<file path="src/rtl/rr_arb_pkg.sv">
// Shared constants, state type and helpers for the 8-way round-robin arbiter.
package rr_arb_pkg;

    localparam int NREQ = 8;
    localparam int IDW  = 3;

    typedef enum logic [0:0] {
        ARB_IDLE  = 1'b0,
        ARB_GRANT = 1'b1
    } arb_state_t;

    function automatic logic [NREQ-1:0] id2onehot(input logic [IDW-1:0] id);
        logic [NREQ-1:0] oh;
        oh = {{(NREQ-1){1'b0}}, 1'b1} << id;
        return oh;
    endfunction

endpackage

</file>
<file path="src/rtl/rr_prio_enc.sv">
// 8-to-3 LSB-first priority encoder: lowest set bit wins, out=0 when nothing is set.
module rr_prio_enc
    import rr_arb_pkg::*;
(
    input  logic [NREQ-1:0] in,
    output logic [IDW-1:0]  out,
    output logic            valid
);

    // Lowest-index match decode
    always_comb begin
        out   = 3'd0;
        valid = 1'b1;
        casez (in)
            8'b???????1: out = 3'd0;
            8'b??????10: out = 3'd1;
            8'b?????100: out = 3'd2;
            8'b????1000: out = 3'd3;
            8'b???10000: out = 3'd4;
            8'b??100000: out = 3'd5;
            8'b?1000000: out = 3'd6;
            8'b10000000: out = 3'd7;
            default: begin
                out   = 3'd0;
                valid = 1'b0;
            end
        endcase
    end

endmodule

</file>
<file path="src/rtl/rr_arbiter_8.sv">
// Eight-way round-robin arbiter with registered one-hot grant and a hold limit
// that forces the owner to yield when others are waiting.
module rr_arbiter_8
    import rr_arb_pkg::*;
#(
    parameter int MAX_HOLD = 4
) (
    input  logic            clk,
    input  logic            rst_n,
    input  logic [NREQ-1:0] req,
    output logic [NREQ-1:0] gnt,
    output logic [IDW-1:0]  gnt_id,
    output logic            gnt_valid
);

    localparam logic [7:0] HOLD_LIM   = (MAX_HOLD == 0) ? 8'd255 : 8'(MAX_HOLD - 1);
    localparam logic       PREEMPT_EN = (MAX_HOLD != 0);

    arb_state_t      state_r, state_nxt_s;
    logic [IDW-1:0]  ptr_r, ptr_nxt_s;
    logic [7:0]      hold_cnt_r, hold_nxt_s;
    logic [NREQ-1:0] gnt_r, gnt_nxt_s;
    logic [IDW-1:0]  gnt_id_r, id_nxt_s;
    logic            gnt_valid_r, valid_nxt_s;

    logic [NREQ-1:0] req_m_s;
    logic [NREQ-1:0] rot_s;
    logic [IDW-1:0]  enc_k_s;
    logic            enc_v_s;
    logic [IDW-1:0]  winner_s;
    logic            owner_req_s;
    logic            take_s;
    logic            idle_s;

    // Owner is always excluded from the search, so the winner is only ever another requester
    always_comb begin
        req_m_s     = req & ~gnt_r;
        owner_req_s = |(req & gnt_r);
        rot_s       = '0;
        for (int k = 0; k < NREQ; k++) begin
            rot_s[k] = req_m_s[ptr_r + 3'(k)];
        end
    end

    rr_prio_enc u_enc (
        .in    (rot_s),
        .out   (enc_k_s),
        .valid (enc_v_s)
    );

    assign winner_s = ptr_r + enc_k_s;

    // Release / preempt / hold decision and next-state values
    always_comb begin
        take_s      = 1'b0;
        idle_s      = 1'b0;
        state_nxt_s = state_r;
        ptr_nxt_s   = ptr_r;
        hold_nxt_s  = hold_cnt_r;
        gnt_nxt_s   = gnt_r;
        id_nxt_s    = gnt_id_r;
        valid_nxt_s = gnt_valid_r;

        case (state_r)
            ARB_IDLE: begin
                if (enc_v_s) begin
                    take_s = 1'b1;
                end else begin
                    idle_s = 1'b1;
                end
            end
            ARB_GRANT: begin
                if (!owner_req_s) begin
                    if (enc_v_s) begin
                        take_s = 1'b1;
                    end else begin
                        idle_s = 1'b1;
                    end
                end else if (PREEMPT_EN && (hold_cnt_r == HOLD_LIM) && enc_v_s) begin
                    take_s = 1'b1;
                end else if (hold_cnt_r != HOLD_LIM) begin
                    hold_nxt_s = hold_cnt_r + 8'd1;
                end else begin
                    hold_nxt_s = hold_cnt_r;
                end
            end
            default: begin
                idle_s = 1'b1;
            end
        endcase

        if (take_s) begin
            state_nxt_s = ARB_GRANT;
            gnt_nxt_s   = id2onehot(winner_s);
            id_nxt_s    = winner_s;
            valid_nxt_s = 1'b1;
            hold_nxt_s  = 8'd0;
            ptr_nxt_s   = winner_s + 3'd1;
        end else if (idle_s) begin
            state_nxt_s = ARB_IDLE;
            gnt_nxt_s   = 8'd0;
            id_nxt_s    = 3'd0;
            valid_nxt_s = 1'b0;
            hold_nxt_s  = 8'd0;
        end else begin
            state_nxt_s = ARB_GRANT;
        end
    end

    // State, pointer, hold counter and output registers
    always_ff @(posedge clk or negedge rst_n) begin
        if (!rst_n) begin
            state_r     <= ARB_IDLE;
            ptr_r       <= 3'd0;
            hold_cnt_r  <= 8'd0;
            gnt_r       <= 8'd0;
            gnt_id_r    <= 3'd0;
            gnt_valid_r <= 1'b0;
        end else begin
            state_r     <= state_nxt_s;
            ptr_r       <= ptr_nxt_s;
            hold_cnt_r  <= hold_nxt_s;
            gnt_r       <= gnt_nxt_s;
            gnt_id_r    <= id_nxt_s;
            gnt_valid_r <= valid_nxt_s;
        end
    end

    assign gnt       = gnt_r;
    assign gnt_id    = gnt_id_r;
    assign gnt_valid = gnt_valid_r;

endmodule
</file>
<file path="config.mk">
export PLATFORM = asap7
export DESIGN_NAME = rr_arbiter_8
export DESIGN_NICKNAME = d
export VERILOG_FILES = /design/src/rtl/rr_arb_pkg.sv /design/src/rtl/rr_prio_enc.sv /design/src/rtl/rr_arbiter_8.sv
export SDC_FILE = /design/constraint.sdc
export NUM_CORES = 1
export LEC_CHECK = 0
export ABC_CLOCK_PERIOD_IN_PS = 965
export BUFFER_PORTS_ARGS = -buffer_cell BUFx2_ASAP7_75t_R
export CAP_MARGIN = 0
export CORE_UTILIZATION = 60
export CORNER = TC
export DETAILED_ROUTE_END_ITERATION = 10
export PLACE_DENSITY_LB_ADDON = 0.12
export SYNTH_ARGS = -nofsm -noshare
export SYNTH_HDL_FRONTEND = slang
export SYNTH_SLANG_ARGS = --single-unit
export TNS_END_PERCENT = 50
</file>
<file path="constraint.sdc">
# times in ps, capacitances in fF
create_clock -name clk -period 965 [get_ports clk]
set_input_delay 193 -clock clk [delete_from_list [all_inputs] [get_ports clk]]
set_output_delay 193 -clock clk [all_outputs]
set_load 10 [all_outputs]
</file>
### Word level (Yosys, flattened, before mapping)

Cells that the tools add are included.
W data, S select, Z words.

| cells by class | value |
|---|---|
| $add $sub $neg | 10 |
| multipliers | 0 |
| divide/modulo/power cells | 0 |
| order comparisons | 8 |
| equality and inequality tests | 10 |
| shift operators | 1 |
| muxes and demuxes | 39 |
| bitwise logic cells | 4 |
| reductions and logical operators | 8 |

Operator list:

| cell | number |
|---|---|
| $mux W8 | 8 |
| $lt A3 B4 Y1 const B | 8 |
| $bmux W1 S3 | 8 |
| $pmux W3 S7 | 1 |
| $mux W1 | 18 |
| $and A8 B8 Y8 | 2 |
| $reduce_or A8 Y1 | 2 |
| $add A3 B3 Y3 const B | 4 |
| $reduce_bool A3 Y1 | 3 |
| $add A8 B1 Y8 const B | 1 |
| $eq A8 B2 Y1 const B | 1 |
| $eq A8 B8 Y1 const B | 1 |
| $ne A8 B2 Y1 const B | 1 |
| $not A8 Y8 | 1 |
| $shl A1 B3 Y8 const A | 1 |
| $eq A7 B7 Y1 const B | 1 |
| $add A3 B1 Y3 const B | 2 |
| $add A3 B2 Y3 const B | 2 |
| $eq A6 B6 Y1 const B | 1 |
| $mux W3 | 2 |
| $eq A5 B5 Y1 const B | 1 |
| $eq A4 B4 Y1 const B | 1 |
| $pmux W1 S2 | 2 |
| $reduce_and A4 Y1 | 1 |
| other kinds (7) | 7 |

| storage, ports and cells | value |
|---|---|
| bits in registers | 24 |
| latch bits | 0 |
| RAM bits | 0 |
| bits in read-only memories | 0 |
| output and inout port bits | 12 |
| logic and storage cells | 86 |
| memories | 0 |

### Depth between registers and ports, before layout

| depth | value |
|---|---|
| depth after elaboration | 13 |
| gate-level depth with buffers | 13 |

### Modules after synthesis

From an unflattened synthesis, not the netlist that was laid out.

| second synthesis, totals | value |
|---|---|
| cells, all modules | 203 |
| area, all modules | 26.361 um2 |

Modules (own cells, without submodules):

| module | instances | cells each | area an instance (um2) |
|---|---|---|---|
| rr_arbiter_8 | 1 | 186 | 24.932 |
| rr_prio_enc | 1 | 17 | 1.429 |

### Least setup slack after synthesis

Ideal clock, no wire load.

| path | value |
|---|---|
| path kind | input -> register |
| start point | in req[3] |
| end point | reg ptr_r[2] |
| setup time | 8.5 ps |
| arrival | 566.5 ps |
| data required time | 956.5 ps |
| slack | 390.0 ps |
| stages | 12 |
| buffers on the path | 0 |
| cells stage by stage | AND3x1 -> AO211x2 -> OA211x2 -> OA211x2 -> OA211x2 -> AOI221x1 -> OR2x2 -> FAx1 -> XNOR2x2 -> XNOR2x1 -> OR4x1 -> OA211x2 |

| on the way | value |
|---|---|
| word-level cells in the longest chain between the ends | 10 |
| elaborated cells between the ends (all ways) | 36 |
| those cells by class | add/sub: 2; eq/ne: 7; mux: 22; bitwise: 2; reduce/logical: 3 |

Ends and longest elaborated chain:

| item | line | text |
|---|---|---|
| start, declared | rr_arbiter_8.sv:10 | `input logic [NREQ-1:0] req,` |
| branches (longest 10 deep; another with $add A3 B3 Y3) | -- |  |
| end signal, assigned | rr_arbiter_8.sv:121 | `ptr_r <= ptr_nxt_s;` |
| end, declared | rr_arbiter_8.sv:20 | `logic [IDW-1:0] ptr_r, ptr_nxt_s;` |

Several ways; the timed one is not identified. The select of a mux whose other input is x is not followed.
A chain may end at the register's enable or synchronous reset.

### Final worst setup path

| path | value |
|---|---|
| start point | reg ptr_r[0] |
| end point | reg ptr_r[2] |

| on the way | value |
|---|---|
| word-level cells in the longest chain between the ends | 10 |
| elaborated cells between the ends (all ways) | 40 |
| those cells by class | add/sub: 9; eq/ne: 7; mux: 22; reduce/logical: 2 |

Ends and longest elaborated chain:

| item |
|---|
| branches (longest 10 deep; another with $add A3 B1 Y3) |

Several ways; the timed one is not identified. The select of a mux whose other input is x is not followed.

==> impl_results.md <==
- Final ANT Viol Nets: 0
- Die area: 77.7 um2
- Wl on M2: 193 um
- Synth warn: 1
- Global-route wire length before repair: 828 um
- # IOs: 22
- H-Tree Depth: 1
- Reg2Reg Depth: 12
- Relative slew slack: 0.496
- Total GRT Usage: 0.0836
- CP most frequent cell: OA211x2
- Most frequent cells in the layout: INVx1 (25), BUFx2 (24), DFFASRHQNx1 (24), TIEHIx1 (24), AND3x1 (14)
- Setup TNS: 0 ps
- Worst-Margin Slew: 161 ps
- DR pass1 iterations: 3
- CP max stage delay: 133 ps
- Yosys top cell area share: 0.327
- Post-CTS Resized: 0
- Clock buffer depth: 2
- Synthesis-to-finish area growth: 13.0%
- Worst Hold Path Cells: 1
- Worst setup SP type: register
- Crit path required time: 1009 ps
- Largest net degree at the start of global routing: 25
- Area after DPL: 31.1 um2
- DR vias: 2045
- Number of library cell types mapped by synthesis: 34
- Post-CTS Setup Bufs: 0
- TritonCTS Sinks: 24
- R2R Setup Slk: 335 ps
- Fin crit share: 0.652
- Final Hold Vio Count: 0
- Status: complete, no violations
- DRT iter0 DRCs: 64
- Fin Hold WS: 64.9 ps
- Ant diodes: 0
- Highest routing layer actually used: M5
- CP Capture Type: register
- Sequential share of the synthesized area: 0.327
- Max frequency: 1590 MHz
- Die height: 8.81 um
- Layout Nets: 255
- Placeable Area: 43.7 um2
- Pins Over Slew Limit: 0
- Final GP Congestion: 0.572
- Reg clk slew, reported paths: 40 ps
- CP Cell Sequence: INVx1 -> OAI21x1 -> AO211x2 -> OA211x2 -> OA211x2 -> AOI221x1 -> OR2x2 -> FAx1 -> XNOR2x2 -> XNOR2x1 -> OR4x1 -> OA211x2
- Fin crit period: 630 ps
- Routed WL per cell: 1.75 um
- RSZ-0062 raised after global routing: no
- M4 WL: 44 um
- CTS Hold Buffers Added: 0
- CTS tree: done
- Worst R2R Start: ptr_r[0]
- M3 wire length: 250 um
- Setup violations, final: 0
- Starting density of the core: 0.637
- Num CTS Buffers: 3
- CP Capture Point: ptr_r[2]
- Number of max-cap violations: 0
- Clock skew: 6.43 ps
- Post-DP HPWL: 417 um
- Fill count: 230
- Clock latency on the worst-skew pair: 50 ps
- Clock Tree Root: BUFx2
- Count of input and output buffers: 21
- Number of global-route vias before repair: 1807
- Crit Reg-Reg Endpoint: ptr_r[2]
- Design area: 31.5 um2
- Arr. time, crit path: 673 ps
- Syn Area/Cell: 0.138 um2
- DR vias/cell: 7.03
- Row cnt: 24
- Crit-path slowest cell: DFFASRHQNx1
- Global-route congestion overflow total: 0
- Worst Hold Class: reg2reg
- Critical path launch point: ptr_r[0]
- Gate count of the mapped netlist: 202
- Yosys reg bits: 24
- Layout cell share with drive strength beyond 1: 0.317
- CP Class: reg2reg
- # DRC: 0
- Yosys top cell by area: DFFASRHQNx1
- Final wirelength: 508 um
- Die width: 8.81 um
- CP max FO: 21
- Most common cell after layout, fill and taps aside: INVx1
- Mapped Area: 27.9 um2
- Synth area leaders: DFFASRHQNx1 (33%), AO211x2 (5.0%), OA211x2 (4.6%), XNOR2x2 (4.6%), AND3x1 (4.4%)
-- synthesized netlist by cell type, drive strengths merged --
master	instances
INV	25
DFFASRHQN	24
AND3	14
AND2	12
NAND2	12
AO21	11
OA211	11
AOI21	9
XNOR2	9
OA21	8
BUF	7
NOR2	7
AO211	6
OAI21	6
AO22	5
AO32	5
OR3	4
OR4	4
AO221	3
OR2	3
XOR2	3
AOI211	2
AOI221	2
NAND3	2
OAI22	2
AND4	1
AND5	1
AO31	1
FA	1
OR5	1
TIEHI	1
-- logic make-up after synthesis --
logic type | after synthesis | synth area share
buffers and inverters | 32 | 0.0644
and+or+nand+nor | 61 | 0.201
DFF | 24 | 0.327
other | 1 | 0.00157
adders and majority gates | 1 | 0.00733
AOI/OAI and AO/OA | 71 | 0.329
xor gates and xnor gates | 12 | 0.0696
-- worst min-delay path by stage --
stage / from / end / slack, ps
floorplan: gnt[7] / gnt[7] / 61
global placement: gnt[7] / gnt[7] / 67
detailed placement: gnt[7] / gnt[7] / 67
CTS: gnt[7] / gnt[7] / 65
global route: gnt[7] / gnt[7] / 66
finish: gnt[7] / gnt[7] / 65
-- critical path: cells and delay by family, from the launching register on --
family | cells | cell delay, ps
compound gates | 6 | 209
xor+xnor | 2 | 78
fa+ha+maj | 1 | 27
buf+inv | 1 | 91
flops | 1 | 133
simple gates | 2 | 83
-- metal layers --
metal | vias to the layer above | GRT usage
M1 | 780 | -
M2 | 1128 | 0.201
M3 | 114 | 0.166
M4 | 23 | 0.0186
M5 | 0 | 0.0212
M6 | 0 | 0
M7 | - | 0
-- layout make-up --
type | instances | area (um2) | share of cell area
tie cells | 24 | 1.05 | 0.0333
clock buffers | 4 | 0.394 | 0.0125
well taps | 48 | 1.40 | 0.0444
multi-input cells | 145 | 16.9 | 0.538
flip-flops and latches | 24 | 9.10 | 0.289
repair buffers | 21 | 1.53 | 0.0486
inverters | 25 | 1.09 | 0.0347
-- per-stage QoR --
| step | instances | util | setup slack [ps] |
|---|---|---|---|
| 2_1_floorplan | 225 | - | 390 |
| 3_3_place_gp | 287 | 0.711 | 349 |
| 3_5_place_dp | 287 | 0.711 | 343 |
| 4_1_cts | 291 | 0.720 | 334 |
| 5_1_grt | 291 | 0.720 | 311 |
| 6_report | 291 | 0.720 | 335 |
-- sequential cells by signal, summed over array words and instances, names as in the netlist --
signal and cells:
hold_cnt_r 8, state_r 1, ptr_r 3, gnt 8, gnt_id 3, gnt_valid 1
Power is left out: the tool's default activity adds up to more than one toggle a clock period on the data nets, which glitch-free logic cannot reach.
